<file path="src/rtl/mips_pkg.sv">
// Shared encodings for the MIPS execute stage: ALU operations, forward
// selects and the iterative multiplier state.
package mips_pkg;

  localparam logic [2:0] ALU_AND  = 3'b000;
  localparam logic [2:0] ALU_OR   = 3'b001;
  localparam logic [2:0] ALU_ADD  = 3'b010;
  localparam logic [2:0] ALU_MUL  = 3'b011;
  localparam logic [2:0] ALU_ANDN = 3'b100;
  localparam logic [2:0] ALU_ORN  = 3'b101;
  localparam logic [2:0] ALU_SUB  = 3'b110;
  localparam logic [2:0] ALU_SLT  = 3'b111;

  localparam logic [1:0] FWD_RF  = 2'b00;
  localparam logic [1:0] FWD_WB  = 2'b01;
  localparam logic [1:0] FWD_MEM = 2'b10;

  typedef enum logic [1:0] {
    MUL_IDLE = 2'd0,
    MUL_BUSY = 2'd1,
    MUL_DONE = 2'd2
  } mul_state_t;

endpackage

</file>
<file path="src/rtl/seq_multiplier.sv">
// Iterative shift-add multiplier: one step per cycle for WIDTH cycles,
// then a single DONE cycle presenting the low WIDTH bits of the product.
module seq_multiplier
  import mips_pkg::*;
#(
  parameter int WIDTH = 32
) (
  input  logic             CLK,
  input  logic             Reset,
  input  logic             start,
  input  logic [WIDTH-1:0] a,
  input  logic [WIDTH-1:0] b,
  output logic             busy,
  output logic             done,
  output logic [WIDTH-1:0] product
);

  localparam int CW = $clog2(WIDTH) + 1;

  mul_state_t     state, state_n;
  logic [CW-1:0]  cnt;
  logic [WIDTH-1:0] acc, mcand, mplier;

  // State register
  always_ff @(posedge CLK or negedge Reset) begin
    if (!Reset) state <= MUL_IDLE;
    else        state <= state_n;
  end

  // Next state and busy/done flags
  always_comb begin
    state_n = state;
    busy    = 1'b0;
    done    = 1'b0;
    unique case (state)
      MUL_IDLE: begin
        if (start) begin
          busy    = 1'b1;
          state_n = MUL_BUSY;
        end
      end
      MUL_BUSY: begin
        busy = 1'b1;
        if (cnt == CW'(WIDTH - 1)) state_n = MUL_DONE;
      end
      MUL_DONE: begin
        done    = 1'b1;
        state_n = MUL_IDLE;
      end
      default: state_n = MUL_IDLE;
    endcase
  end

  // Operand load on start, then one shift-add step per BUSY cycle
  always_ff @(posedge CLK or negedge Reset) begin
    if (!Reset) begin
      cnt    <= '0;
      acc    <= '0;
      mcand  <= '0;
      mplier <= '0;
    end else begin
      if (state == MUL_IDLE && start) begin
        cnt    <= '0;
        acc    <= '0;
        mcand  <= a;
        mplier <= b;
      end else if (state == MUL_BUSY) begin
        if (mplier[0]) acc <= acc + mcand;
        mcand  <= mcand << 1;
        mplier <= mplier >> 1;
        cnt    <= cnt + 1'b1;
      end
    end
  end

  assign product = acc;

endmodule

</file>
<file path="src/rtl/execute_stage.sv">
// MIPS execute stage: forward muxes, ALU, destination select and the
// EX/MEM pipeline register. Define EXECUTE_MUL_EN to build in the
// iterative multiplier; otherwise MUL yields 0 in a single cycle.
module execute_stage
  import mips_pkg::*;
#(
  parameter int WIDTH = 32
) (
  input  logic             CLK,
  input  logic             Reset,
  input  logic [WIDTH-1:0] RD1E,
  input  logic [WIDTH-1:0] RD2E,
  input  logic [4:0]       RtE,
  input  logic [4:0]       RdE,
  input  logic [WIDTH-1:0] signImmE,
  input  logic             RegWriteE,
  input  logic             MemtoRegE,
  input  logic             MemWriteE,
  input  logic             ALUSrcE,
  input  logic             RegDstE,
  input  logic [2:0]       ALUControlE,
  input  logic [1:0]       ForwardAE,
  input  logic [1:0]       ForwardBE,
  input  logic [WIDTH-1:0] ResultW,
  output logic [4:0]       WriteRegE,
  output logic             MulBusyE,
  output logic             RegWriteM,
  output logic             MemtoRegM,
  output logic             MemWriteM,
  output logic [WIDTH-1:0] ALUOutM,
  output logic [WIDTH-1:0] WriteDataM,
  output logic [4:0]       WriteRegM
);

  logic [WIDTH-1:0] src_a, fwd_b, src_b, alu_out;
  logic             nxt_rw, nxt_mr, nxt_mw;
  logic [WIDTH-1:0] nxt_alu, nxt_wd;
  logic [4:0]       nxt_wr;

  // Operand forwarding and immediate select
  always_comb begin
    unique case (ForwardAE)
      FWD_WB:  src_a = ResultW;
      FWD_MEM: src_a = ALUOutM;
      default: src_a = RD1E;
    endcase
    unique case (ForwardBE)
      FWD_WB:  fwd_b = ResultW;
      FWD_MEM: fwd_b = ALUOutM;
      default: fwd_b = RD2E;
    endcase
    src_b = ALUSrcE ? signImmE : fwd_b;
  end

  assign WriteRegE = RegDstE ? RdE : RtE;

  // Single-cycle ALU; MUL contributes nothing here
  always_comb begin
    alu_out = '0;
    unique case (ALUControlE)
      ALU_AND:  alu_out = src_a & src_b;
      ALU_OR:   alu_out = src_a | src_b;
      ALU_ADD:  alu_out = src_a + src_b;
      ALU_ANDN: alu_out = src_a & ~src_b;
      ALU_ORN:  alu_out = src_a | ~src_b;
      ALU_SUB:  alu_out = src_a - src_b;
      ALU_SLT:  alu_out = {{(WIDTH-1){1'b0}}, ($signed(src_a) < $signed(src_b))};
      default:  alu_out = '0;
    endcase
  end

`ifdef EXECUTE_MUL_EN
  logic             mul_req, mul_accept, mul_pend, mul_busy, mul_done;
  logic [WIDTH-1:0] mul_prod, cap_b;
  logic [4:0]       cap_wr;
  logic             cap_rw, cap_mr, cap_mw;

  assign mul_req    = (ALUControlE == ALU_MUL) && (RegWriteE || MemWriteE || MemtoRegE);
  // mul_pend covers BUSY and DONE so a MUL held in ID/EX is not re-accepted
  assign mul_accept = mul_req && !mul_pend && Reset;

  seq_multiplier #(.WIDTH(WIDTH)) u_mul (
    .CLK     (CLK),
    .Reset   (Reset),
    .start   (mul_accept),
    .a       (src_a),
    .b       (src_b),
    .busy    (mul_busy),
    .done    (mul_done),
    .product (mul_prod)
  );

  assign MulBusyE = mul_busy;

  // Track an accepted multiply and capture its writeback context
  always_ff @(posedge CLK or negedge Reset) begin
    if (!Reset) begin
      mul_pend <= 1'b0;
      cap_b    <= '0;
      cap_wr   <= '0;
      cap_rw   <= 1'b0;
      cap_mr   <= 1'b0;
      cap_mw   <= 1'b0;
    end else if (mul_done) begin
      mul_pend <= 1'b0;
    end else if (mul_accept) begin
      mul_pend <= 1'b1;
      cap_b    <= src_b;
      cap_wr   <= WriteRegE;
      cap_rw   <= RegWriteE;
      cap_mr   <= MemtoRegE;
      cap_mw   <= MemWriteE;
    end
  end
`else
  assign MulBusyE = 1'b0;
`endif

  // EX/MEM next value: E-stage, multiply bubble, or multiply result
  always_comb begin
    nxt_rw  = RegWriteE;
    nxt_mr  = MemtoRegE;
    nxt_mw  = MemWriteE;
    nxt_alu = alu_out;
    nxt_wd  = fwd_b;
    nxt_wr  = WriteRegE;
`ifdef EXECUTE_MUL_EN
    if (mul_done) begin
      nxt_rw  = cap_rw;
      nxt_mr  = cap_mr;
      nxt_mw  = cap_mw;
      nxt_alu = mul_prod;
      nxt_wd  = cap_b;
      nxt_wr  = cap_wr;
    end else if (mul_busy) begin
      nxt_rw  = 1'b0;
      nxt_mr  = 1'b0;
      nxt_mw  = 1'b0;
      nxt_alu = '0;
      nxt_wd  = '0;
      nxt_wr  = '0;
    end
`endif
  end

  // EX/MEM pipeline register
  always_ff @(posedge CLK or negedge Reset) begin
    if (!Reset) begin
      RegWriteM  <= 1'b0;
      MemtoRegM  <= 1'b0;
      MemWriteM  <= 1'b0;
      ALUOutM    <= '0;
      WriteDataM <= '0;
      WriteRegM  <= '0;
    end else begin
      RegWriteM  <= nxt_rw;
      MemtoRegM  <= nxt_mr;
      MemWriteM  <= nxt_mw;
      ALUOutM    <= nxt_alu;
      WriteDataM <= nxt_wd;
      WriteRegM  <= nxt_wr;
    end
  end

endmodule
</file>
<file path="config.mk">
export PLATFORM = ihp-sg13g2
export DESIGN_NAME = execute_stage
export DESIGN_NICKNAME = d
export VERILOG_FILES = /design/src/rtl/mips_pkg.sv /design/src/rtl/seq_multiplier.sv /design/src/rtl/execute_stage.sv
export SDC_FILE = /design/constraint.sdc
export NUM_CORES = 1
export LEC_CHECK = 0
export ABC_AREA = 1
export BUFFER_PORTS_ARGS = -buffer_cell sg13g2_buf_1
export CAP_MARGIN = 5
export CORE_UTILIZATION = 49
export DETAILED_ROUTE_END_ITERATION = 8
export GPL_TIMING_DRIVEN = 0
export MAX_ROUTING_LAYER = Metal4
export PLACE_DENSITY = 0.76
export SLEW_MARGIN = 10
export SYNTH_ARGS = -nofsm -noshare
export SYNTH_HDL_FRONTEND = slang
export SYNTH_SLANG_ARGS = --single-unit
</file>
<file path="constraint.sdc">
create_clock -name CLK -period 3.45 [get_ports CLK]
set_input_delay 0 -clock CLK [delete_from_list [all_inputs] [get_ports CLK]]
set_output_delay 0 -clock CLK [all_outputs]
set_load 0.05 [all_outputs]
</file>
## Yosys cells after proc, flatten, opt, wreduce, memory -nomap -nowiden

Cells that the tools add are included.

| cells by class | value |
|---|---|
| add/subtract/negate cells | 2 |
| order comparisons | 1 |
| equal/unequal tests | 10 |
| muxes and demuxes | 5 |
| bitwise gates (word level) | 5 |
| reduce and logical (&&, ||, !) cells | 1 |

Operators by type and width:

| cell | count |
|---|---|
| $pmux W32 S7 | 1 |
| $pmux W32 S2 | 2 |
| $and A32 B32 Y32 | 2 |
| $or A32 B32 Y32 | 2 |
| $add A32 B32 Y32 | 1 |
| $lt A32 B32 Y1 | 1 |
| $mux W32 | 1 |
| $not A32 Y32 | 1 |
| $sub A32 B32 Y32 | 1 |
| $eq A3 B3 Y1 const B | 4 |
| $mux W5 | 1 |
| $eq A2 B1 Y1 const B | 2 |
| $eq A2 B2 Y1 const B | 2 |
| $eq A3 B1 Y1 const B | 1 |
| $eq A3 B2 Y1 const B | 1 |
| $logic_not A3 Y1 | 1 |

| storage, ports and cells | value |
|---|---|
| register bits | 72 |
| input port bits | 152 |
| output and inout port bits | 78 |
| word-level logic and storage cells | 30 |

## Longest topological paths before layout

Gate-level depths: netlist of run 1.

| logic depth | value |
|---|---|
| word-level depth | 6 |
| mapped depth | 45 |
| depth with buffers taken out | 45 |

## Least setup slack after synthesis of run 1

Ideal clock, no wire load.

| timing path | value |
|---|---|
| kind | register to register |
| start point | reg ALUOutM[1] |
| end point | reg ALUOutM[31] |
| setup time | 116 ps |
| data arrival time | 2599 ps |
| required time | 3334 ps |
| path slack | 735 ps |
| stages on the path, launching flop included | 42 |
| path buffers | 0 |
| clock period less this slack | 2715 ps |
| path through | dfrbpq_1 > nor2b_1 > nor2_1 > nand3_1 > and2_2 > nand2_1 > o21ai_1 > nand2_2 > nand2_2 > nand2_2 > nand2_2 > nand3_1 > nand2_2 > nand3_1 > nand2_2 > nand2_1 > nand2_2 > nand2_2 > (+6 left out) > nand2_1 > nand2_2 > nand2_2 > nand3_1 > nand2_2 > nand2_2 > nand2_2 > nand2_1 > nand2_2 > nand2_2 > nand2_2 > nand3_1 > nand2_2 > nand2_1 > nand2_1 > nor2b_1 > nor2b_1 > nand2_1 |

| on the way | value |
|---|---|
| longest elaborated chain between the ends | 4 |
| elaborated cells on any way between the ends | 6 |
| classes of those cells | add/sub (2); mux (4) |

Ends and longest elaborated chain:

| what | RTL line | RTL |
|---|---|---|
| start: declaration | execute_stage.sv:30 | `output logic [WIDTH-1:0] ALUOutM,` |
| start signal: assignment | execute_stage.sv:159 | `ALUOutM <= nxt_alu;` |
| $pmux W32 S2 | execute_stage.sv:47 | `unique case (ForwardBE)` |
| $mux W32 | execute_stage.sv:52 | `src_b = ALUSrcE ? signImmE : fwd_b;` |
| $sub A32 B32 Y32 or $add A32 B32 Y32 (tied branches) | execute_stage.sv:66, execute_stage.sv:63 |  |
| $pmux W32 S7 (*) | execute_stage.sv:60 | `unique case (ALUControlE)` |
| via alu_out[31] | execute_stage.sv:35 | `logic [WIDTH-1:0] src_a, fwd_b, src_b, alu_out;` |

The timed path passes the listed nets; every way through them passes the cells marked *.

## Final worst setup path of run 1

| timing path | value |
|---|---|
| start point | in ALUSrcE |
| end point | reg ALUOutM[31] |

| on the way | value |
|---|---|
| longest elaborated chain between the ends | 4 |
| elaborated cells on any way between the ends | 9 |
| classes of those cells | add/sub (2); mux (2); bitwise (5) |

Ends and longest elaborated chain:

| what | RTL line | RTL |
|---|---|---|
| start: declaration | execute_stage.sv:19 | `input logic ALUSrcE,` |
| $mux W32 (*) | execute_stage.sv:52 |  |
| branches (longest 2 deep; another with $sub A32 B32 Y32) | -- |  |
| $pmux W32 S7 (*) | execute_stage.sv:60 |  |
| via alu_out[31] | execute_stage.sv:35 |  |

Mark *: on every way through the listed nets, which the timed path passes.

==> impl_metrics.yaml, run 1 <==
power:
  peakVddDrop_uv: 8420
  p_leak_uw: 0.655
  power.density_mw_per_mm2: 213
global_routing:
  use_metal3_pct: 23.0
  antenna_found_initial: 0
  grt.total_usage_pct: 20.4
  grt_pass1_vias: 8955
  grtUsagemetal2_pct: 36.1
  grt_busiest_layer: "Metal2"
  grt_first_pass_wirelength_um: 65700
  grt_overflow_total: 0
  grt_util_metal4_pct: 1.42
  grt_max_degree: 17
setup_path:
  r2r_setup_slack_ps: 390
  cp-start-kind: "primary input"
  path_depth: 32
  ff2ff_path_depth: 41
  r2r-start: "ALUOutM[0]"
  crit_top_cell: "nand2_2"
  timing.rr.end: "ALUOutM[31]"
  endpoint_kind: "flip-flop"
  critPathBufInv: 9
  cpMaxStageDelayCell: "buf_1"
  cpPeakStageDelay_ps: 240
  worstPathArrival_ps: 3340
  crit_required_ps: 3660
  path_max_fanout: 8
  path_delay_family: "simple AND/OR/NAND/NOR gates"
  crit_end: "ALUOutM[31]"
  crit_start: "ALUSrcE"
  setup.worst_path.class: "in2reg"
floorplanning:
  n_tap_cell: 0
  core_area_mm2: 0.0258
  dieWidth_um: 198
  start_util_pct: 50.5
  die_area_mm2: 0.0393
  rows: 42
  io_pins: 230
  die_h_um: 198
route:
  vias_per_cell: 6.23
  drt-initial-drc-count: 834
  ant_nets: 0
  first_pass_iters: 6
  routed_wl_um: 44200
  drc: 0
  wl_per_cell_um: 29.2
  vias: 9439
layout:
  final_common_cell: "buf_1"
  layout_common_cells: "buf_1, inv_1, nand2_1"
  final_cells: 1514
  fin_nets: 1660
  final_layout_size_suffix_gt1_share_pct: 9.38
  design_area_mm2: 0.0172
  num_antenna_cells: 0
  area_delta_synth_final_pct: 31.4
clock_tree:
  cts_tree: "done"
  cts-buffers-inserted: 17
  clock-sinks: 72
  insertion_delay_ps: 320
  root_buffer: "buf_8"
  cts_resized: 0
  cts_max_level: 4
  clk_pin_slew_ps: 30
  cts_buffer_depth: 2
hold_path:
  holdCritStartpoint: "ForwardBE[1]"
  hold_path.class: "in2reg"
sta:
  clock_skew_ps: 41.5
  rsz0062_at_grt: "false"
  min_period_over_period_pct: 90.9
  worst_pin_slew_ps: 401
  slew_headroom_pct: 84.0
  drv_slew: 0
  setup_tns_ps: 0
  finalHoldViolations: 0
  setup_violations: 0
  max_freq_ghz: 0.319
  period_minus_slack_ps: 3130
  drv_fanout: 1
place:
  placedInstanceArea_mm2: 0.0151
  hpwl_um: 33800
  gp_congestion: 0.756
  dp_cells: 1411
  io_buffer_count: 225
yosys:
  syn_area_mm2: 0.0131
  synth_mux_area_share_pct: 0.695
  yosysWarnings: 1
  synth_compound_area_share_pct: 22.4
  synth_fp_nets: 1283
  synthXorXnorAreaFrac_pct: 3.67
  synth_seq_cells: 72
  synthCells: 1131
  synth_cell_types: 32
  seq_area_frac_synth_pct: 27.0
  synth_area_per_cell_um2: 11.5
  synthSimpleGateAreaFrac_pct: 35.8
  synth_comb_area_leader: "simple AND/OR/NAND/NOR gates"
status:
  failed_checks: "max-fanout violations"
  outcome: "finished with violations"
flow_run:
  drv_cap: 0
[routing by layer]
| metal | routed length, um | vias up |
|---|---|---|
| Metal3 | 19500 | 488 |
| Metal2 | 21100 | 4387 |
| Metal4 | 3610 | 0 |
| Metal1 | - | 4564 |
| Metal5 | 0 | - |
[where the power goes]
group,internal (uW),total [uW],switching [uW]
clock,703,1030,322
sequential,1280,1320,43.5
combinational,451,1300,849
total,2430,3650,1210
[flip-flops by register name, summed over array words and instances (netlist names)]
register    count
WriteDataM     32
WriteRegM       5
RegWriteM       1
MemtoRegM       1
MemWriteM       1
ALUOutM        32
[worst register-to-register path, delay by kind of cell (launching register included)]
family	cells	stage delay [ps]
flip-flops	1	190
AND/OR/NAND/NOR	38	2500
buffers and inverters	1	50
AO/OA/AOI/OAI	2	210
[cell families (layout without fill, tap and decap cells)]
family | after synthesis | count (layout)
AO/OA/AOI/OAI | 287 | 287
other | 1 | 1
XOR/XNOR | 33 | 33
buffers and inverters | 194 | 577
flip-flops | 72 | 72
multiplexers | 5 | 5
AND/OR/NAND/NOR | 539 | 539
[how the worst min path moves through the flow]
stage | to | slack (ps) | cells past startpoint
after global placement | MemtoRegM | 80 | 1
after global routing | WriteDataM[0] | 10 | 5
after CTS | WriteDataM[0] | 1 | 4
after detailed placement | MemtoRegM | 90 | 1
after floorplan | MemWriteM | 30 | 0
final | WriteDataM[0] | 70 | 5
[synthesized netlist by cell type]
| library cell | instances | area, um2 |
|---|---|---|
| nor3_1 | 1 | 9.07 |
| tielo | 1 | 7.26 |
| nand2_2 | 78 | 849 |
| a21oi_1 | 71 | 644 |
| nand2_1 | 130 | 943 |
| buf_1 | 42 | 305 |
| nor2_2 | 4 | 43.5 |
| nand3b_1 | 3 | 38.1 |
| a21o_1 | 10 | 127 |
| a21oi_2 | 3 | 43.5 |
| inv_1 | 124 | 675 |
| a22oi_1 | 67 | 727 |
| dfrbpq_1 | 72 | 3530 |
| buf_4 | 6 | 87.1 |
| nor2b_2 | 5 | 63.5 |
| and2_2 | 2 | 21.8 |
| inv_4 | 4 | 43.5 |
| nand3_1 | 71 | 644 |
| a221oi_1 | 26 | 377 |
| inv_2 | 8 | 58.1 |
| nor2b_1 | 65 | 590 |
| buf_2 | 3 | 27.2 |
| nand4_1 | 7 | 76.2 |
| and2_1 | 9 | 81.6 |
| nor2_1 | 116 | 842 |
| nand2b_1 | 42 | 381 |
| or3_1 | 1 | 12.7 |
| o21ai_1 | 110 | 998 |
| mux2_1 | 5 | 90.7 |
| nand2b_2 | 5 | 72.6 |
| buf_8 | 7 | 165 |
| xnor2_1 | 33 | 479 |
[layout make-up]
cell class                      count  area (um2)
Clock buffer                       17         749
Tie cell                            1        7.26
Buffer                             58         584
Inverter                          136         777
Clock inverter                      8        43.5
Timing Repair Buffer              358        3310
Multi-Input combinational cell    864        8160
Fill cell                        1372        8680
Sequential cell                    72        3530
[timing repair]
item	4_1_cts	5_1_grt
hold buffers	75	3
setup buffers	0	0
hold endpoints to repair	40	3
[through the flow]
| stage | hold slack (ps) | worst slack, ps | power (uW) | util (%) |
|---|---|---|---|---|
| 2_1_floorplan | 32.2 | 735 | 2190 | - |
| 3_3_place_gp | 83.8 | 311 | 2470 | 56.8 |
| 3_5_place_dp | 85.8 | 74.3 | 2510 | 58.4 |
| 6_report | 67.1 | 315 | 3650 | 66.4 |
| 5_1_grt | 14.8 | 42.6 | 3810 | 66.4 |
| 4_1_cts | 1.19 | 388 | 3620 | 66.2 |
Power figures use the tool's default switching activity.
==> run 2, diff against run 1 <==
--- a/config.mk
+++ b/config.mk
@@ -9,10 +9,11 @@
 export BUFFER_PORTS_ARGS = -buffer_cell sg13g2_buf_1
 export CAP_MARGIN = 5
 export CORE_UTILIZATION = 49
+export CTS_CLUSTER_SIZE = 6
 export DETAILED_ROUTE_END_ITERATION = 8
 export GPL_TIMING_DRIVEN = 0
 export MAX_ROUTING_LAYER = Metal4
-export PLACE_DENSITY = 0.76
+export PLACE_DENSITY = 0.79
 export SLEW_MARGIN = 10
 export SYNTH_ARGS = -nofsm -noshare
 export SYNTH_HDL_FRONTEND = slang
==> constraint.sdc (replaced) <==
create_clock -name CLK -period 2.55 [get_ports CLK]
set_input_delay 0 -clock CLK [delete_from_list [all_inputs] [get_ports CLK]]
set_output_delay 0 -clock CLK [all_outputs]
set_load 0.05 [all_outputs]
==> run 2 against run 1 <==
The run ends with max-fanout violations, negative setup slack unresolved. Largest cell class unchanged. Global-route usage up 6.7 points. Setup slack worse by 1100 ps. First-iteration DRC count up 59%. Via count up 24%. Utilization up 9.2 points.
==> impl_metrics.yaml, run 2 (synthesis gave the netlist of run 1 again) <==
sta:
  setup_violations: 23
  holdWs_ps: 47.1
  worst_pin_slew_ps: 405
  clock_skew_ps: 9.64
  min_period_over_period_pct: 131
  setup_tns_ps: -12460
  drv_fanout: 1
  finalHoldViolations: 0
  period_minus_slack_ps: 3350
  drv_slew: 0
  max_freq_ghz: 0.299
  rsz0062_at_grt: "true"
  slew_headroom_pct: 83.9
  setup_ws_ps: -800
setup_path:
  setup.worst_path.class: "reg2reg"
  path_delay_family: "simple AND/OR/NAND/NOR gates"
  ff2ff_path_depth: 42
  cp-start-kind: "flip-flop"
  path_depth: 42
  r2r_setup_slack_ps: -800
  path_max_fanout: 3
  worstPathArrival_ps: 3530
  critPathBufInv: 12
  crit_required_ps: 2730
  endpoint_kind: "flip-flop"
  crit_top_cell: "nand2_2"
  timing.rr.end: "ALUOutM[18]"
  cpPeakStageDelay_ps: 200
  cpMaxStageDelayCell: "dfrbpq_2"
  r2r-start: "ALUOutM[2]"
flow_run:
  drv_cap: 0
status:
  failed_checks: "max-fanout violations, negative setup slack"
  outcome: "finished with violations"
route:
  wl_per_cell_um: 30.7
  ant_nets: 0
  routed_wl_um: 55100
  vias_per_cell: 6.50
  drc: 0
  first_pass_iters: 5
  vias: 11700
  drt-initial-drc-count: 1330
place:
  place_ws_ps: -827
  gp_congestion: 0.721
  hpwl_um: 33800
  io_buffer_count: 225
layout:
  layout_common_cells: "buf_1, inv_1, nor2_1, o21ai_1, nand2_2"
  final_layout_size_suffix_gt1_share_pct: 13.4
  num_antenna_cells: 0
  n_fill_cell: 1126
  fin_nets: 1933
  final_common_cell: "buf_1"
  reg_top3: "ALUOutM: 32 flops, WriteDataM: 32 flops, WriteRegM: 5 flops"
  area_delta_synth_final_pct: 49.6
clock_tree:
  insertion_delay_ps: 310
  cts_tree: "done"
  cts_buffer_depth: 2
  cts_max_level: 4
  clk_pin_slew_ps: 30
  cts-buffers-inserted: 17
  root_buffer: "buf_8"
  clock-sinks: 72
floorplanning:
  dieWidth_um: 198
  io_pins: 230
  die_h_um: 198
  rows: 42
  die_area_mm2: 0.0393
  start_util_pct: 50.5
  n_tap_cell: 0
  core_area_mm2: 0.0258
power:
  p_leak_uw: 0.564
  power.density_mw_per_mm2: 285
  peakVddDrop_uv: 16100
global_routing:
  grt_overflow_total: 0
  grt.total_usage_pct: 27.1
  antenna_found_initial: 0
  grt_pass1_vias: 11600
  grt_max_degree: 17
  grt_first_pass_wirelength_um: 86500
hold_path:
  min_to: "ALUOutM[0]"
  holdCritStartpoint: "ALUControlE[1]"
  hold_depth: 5
  hold_path.class: "in2reg"
==> run 2: power by group <==
group,switching [uW],internal [uW]
Clock,451,980
Sequential,63.5,1730
Combinational,1440,914
==> run 2: timing repair <==
| item | CTS | global route |
|---|---|---|
| endpoints found under the setup margin | 16 | 29 |
| pin swaps | 38 | 37 |
| endpoints found under the hold margin | 40 | 0 |
| setup buffers | 413 | 66 |
| gates resized for setup | 34 | 64 |
| hold buffers | 69 | 0 |
==> run 2: per-stage QoR <==
| stage | instances | utilization [%] | area (um2) | total power, uW |
|---|---|---|---|---|
| floorplan | 1131 | - | 13100 | 2960 |
| global placement | 1356 | 57.0 | 14700 | 3340 |
| CTS | 1914 | 77.8 | 20100 | 5400 |
| finish | 1794 | 75.6 | 19500 | 5570 |
| detailed placement | 1411 | 58.5 | 15100 | 3400 |
| global route | 1794 | 75.6 | 19500 | 5820 |
==> run 2: cell type report <==
| class | instances | area (um2) | area share, % |
|---|---|---|---|
| plain buffers | 58 | 584 | 2.99 |
| clock buffers | 24 | 800 | 4.10 |
| clock inverters | 8 | 43.5 | 0.223 |
| inverters | 136 | 780 | 4.00 |
| multi-input cells | 864 | 8350 | 42.8 |
| flip-flops and latches | 72 | 3530 | 18.1 |
| tie cells | 1 | 7.26 | 0.0372 |
| repair buffers | 631 | 5430 | 27.8 |
==> run 2: how the worst max path moves through the flow <==
stage                       from     endpoint
detailed placement       ALUSrcE  ALUOutM[28]
floorplan             ALUOutM[1]  ALUOutM[28]
global placement    ForwardAE[0]  ALUOutM[31]
finish                ALUOutM[2]  ALUOutM[18]
global route          ALUOutM[2]  ALUOutM[18]
CTS                   ALUOutM[0]  ALUOutM[30]
==> run 2: metal layers <==
layer   vias up  track usage (%)  wire, um
Metal1     5116                -         -
Metal4        0             7.15      9930
Metal5        -                -         0
Metal3     1297             26.6     21600
Metal2     5251             47.6     23500
==> run 2: worst reg2reg max path: cells and delay by family (launching register included) <==
kind            cells  stage delay, ps
buf+inv            12             930
simple gates       28            1820
compound gates      1             130
xor+xnor            1             160
flops               1             200
==> run 3, diff against run 2 <==
--- a/config.mk
+++ b/config.mk
@@ -5,7 +5,6 @@
 export SDC_FILE = /design/constraint.sdc
 export NUM_CORES = 1
 export LEC_CHECK = 0
-export ABC_AREA = 1
 export BUFFER_PORTS_ARGS = -buffer_cell sg13g2_buf_1
 export CAP_MARGIN = 5
 export CORE_UTILIZATION = 49
@@ -13,7 +12,7 @@
 export DETAILED_ROUTE_END_ITERATION = 8
 export GPL_TIMING_DRIVEN = 0
 export MAX_ROUTING_LAYER = Metal4
-export PLACE_DENSITY = 0.79
+export PLACE_DENSITY = 0.75
 export SLEW_MARGIN = 10
 export SYNTH_ARGS = -nofsm -noshare
 export SYNTH_HDL_FRONTEND = slang
==> run 3 against run 2 <==
Setup slack better by 500 ps. Sequential share of layout area is 3.6 points lower. Design area increased by 25%. Largest power group unchanged. Clock power about the same. The flow still finishes with violations (max-fanout violations, negative setup slack). Critical path depth fell by 21.
==> impl_metrics.yaml, run 3 <==
status:
  outcome: "finished with violations"
  failed_checks: "max-fanout violations, negative setup slack"
setup_path:
  worstPathArrival_ps: 3030
  r2r_setup_slack_ps: -300
  timing.rr.end: "ALUOutM[31]"
  cp-start-kind: "flip-flop"
  endpoint_kind: "flip-flop"
  path_max_fanout: 4
  crit_required_ps: 2730
  r2r-start: "ALUOutM[6]"
  setup.worst_path.class: "reg2reg"
  ff2ff_path_depth: 21
global_routing:
  grt.total_usage_pct: 20.6
  use_metal3_pct: 24.5
  grt_first_pass_wirelength_um: 89400
  antenna_found_initial: 0
  grt_max_degree: 17
  grt_util_metal4_pct: 1.25
  grt_overflow_total: 0
  grt_busiest_layer: "Metal2"
  grtUsagemetal2_pct: 34.9
  grt_pass1_vias: 12400
sta:
  worst_pin_slew_ps: 366
  min_period_over_period_pct: 112
  period_minus_slack_ps: 2850
  finalHoldViolations: 0
  setup_violations: 19
  setup_ws_ps: -298
  drv_slew: 0
  slew_headroom_pct: 85.4
  rsz0062_at_grt: "true"
  clock_skew_ps: 5.72
  drv_fanout: 1
  max_freq_ghz: 0.351
clock_tree:
  clock-sinks: 72
  insertion_delay_ps: 300
  cts_buffer_depth: 2
  cts_max_level: 4
  cts_tree: "done"
  root_buffer: "buf_8"
  cts-buffers-inserted: 17
  clk_pin_slew_ps: 30
power:
  peakVddDrop_uv: 6860
  power.density_mw_per_mm2: 262
  p_leak_uw: 0.933
layout:
  final_common_cell: "buf_1"
  area_delta_synth_final_pct: 32.3
  n_fill_cell: 1930
  final_cells: 2026
  multiInputGateArea_mm2: 0.0132
  seqCellArea_mm2: 0.00353
  num_antenna_cells: 0
  final_layout_size_suffix_gt1_share_pct: 14.5
  reg_top3: "ALUOutM: 32 flops, WriteDataM: 32 flops, WriteRegM: 5 flops"
  layout_common_cells: "buf_1, o21ai_1, mux2_1"
  design_area_mm2: 0.0244
  fin_nets: 2165
yosys:
  synth_area_per_cell_um2: 12.4
  syn_area_mm2: 0.0184
  netlist_top_cells_count: "o21ai_1, mux2_1, nor2_1, a21oi_1"
  synth_top_area_share_pct: 19.2
  synthCells: 1483
  yosysWarnings: 1
  synth_most_common_cell: "o21ai_1"
  synth_ff_type: "dfrbpq_1"
  synth_compound_area_share_pct: 23.3
  synth_seq_cells: 72
  synth_comb_area_leader: "simple AND/OR/NAND/NOR gates"
  synthXorXnorAreaFrac_pct: 5.91
  seq_area_frac_synth_pct: 19.2
  synth_fp_nets: 1635
  synth_cell_types: 36
  synthSimpleGateAreaFrac_pct: 25.5
  yosysTopAreaCell: "dfrbpq_1"
  synth_mux_area_share_pct: 14.8
  synthTopCellsByArea: "dfrbpq_1, mux2_1, o21ai_1"
hold_path:
  hold_depth: 3
  hold_path.class: "in2reg"
  min_to: "WriteDataM[7]"
  holdCritStartpoint: "RD2E[7]"
route:
  ant_nets: 0
  drt-initial-drc-count: 1150
  wl_per_cell_um: 30.6
  first_pass_iters: 7
  vias_per_cell: 6.49
  vias: 13200
  routed_wl_um: 62000
  drc: 0
flow_run:
  drv_cap: 0
floorplanning:
  io_pins: 230
  start_util_pct: 50.4
  core_area_mm2: 0.0366
  rows: 50
  die_area_mm2: 0.0524
  die_h_um: 229
  n_tap_cell: 0
  dieWidth_um: 229
place:
  io_buffer_count: 219
  dp_cells: 1799
  place_ws_ps: -2100
  hpwl_um: 46700
  gp_congestion: 0.664
  placedInstanceArea_mm2: 0.0207
run 3: cell types whose count changed after synthesis, moves of 46 or more:
cell,previous run,this run
mux2_1,5,148
inv_1,124,31
o21ai_1,110,198
nand2_2,78,2
buf_1,42,94
nor2b_1,65,17
buf_2,3,49
run 3: cells by family after synthesis:
kind of cell,after synthesis
compound gates,431
xor+xnor,75
other cells,1
flops,72
buf+inv,212
simple gates,542
mux,150
run 3: layout make-up:
cell class / count / area share (%)
Tie cell: 1 / 0.0298
Buffer: 170 / 7.81
Clock buffer: 24 / 3.28
Sequential cell: 72 / 14.5
Timing Repair Buffer: 522 / 19.2
Inverter: 31 / 0.715
Multi-Input combinational cell: 1198 / 54.3
Clock inverter: 8 / 0.179
run 3: power by group:
part           internal [uW]  switching [uW]
clock                    980             481
sequential              1740            67.0
combinational           1300            1810
total                   4020            2360
run 3: critical path, stage by stage (launching register included):
cell and delay [ps]:
dfrbpq_2 180, mux2_1 110, mux2_1 150, buf_8 90, or3_1 150, a22oi_1 130
buf_1 110, buf_1 70, nand2_1 50, a221oi_1 220, or4_1 200, buf_1 100
a21oi_2 100, nor4_2 150, buf_1 110, nor3_2 50, buf_2 100, a21oi_2 90
nor3_2 60, a221oi_1 150, mux2_1 200, or3_1 160
run 3: how the worst max path moves through the flow:
stage / from / endpoint / cells past startpoint
after floorplan: ALUOutM[4] / ALUOutM[27] / 20
after global placement: ALUOutM[0] / ALUOutM[25] / 19
after detailed placement: ForwardBE[1] / ALUOutM[0] / 27
after CTS: ALUOutM[4] / ALUOutM[27] / 21
after global routing: ALUOutM[6] / ALUOutM[31] / 21
final: ALUOutM[6] / ALUOutM[31] / 21
run 3: metrics by stage:
stage               util (%)  total power (uW)  setup TNS (ps)  hold slack, ps
global placement        54.8              4270           -3420            83.4
CTS                     64.1              6130           -3160            3.16
global route            66.6              6670           -5880            13.7
finish                  66.6              6390           -3090            32.1
floorplan                  -              3750            -101            32.2
detailed placement      56.7              4390          -44440            83.8
run 3: repair_timing:
| action | 4_1_cts | 5_1_grt |
|---|---|---|
| endpoints found under the setup margin | 36 | 27 |
| hold buffers | 36 | 0 |
| hold endpoints to repair | 23 | 0 |
| resized for setup | 136 | 97 |
| setup buffers | 105 | 83 |
| pin swaps | 65 | 86 |
run 3: layer usage:
layer	wire length, um	vias to the layer above
Metal3	28400	832
Metal4	5360	0
Metal5	0	-
Metal2	28200	6063
Metal1	-	6263
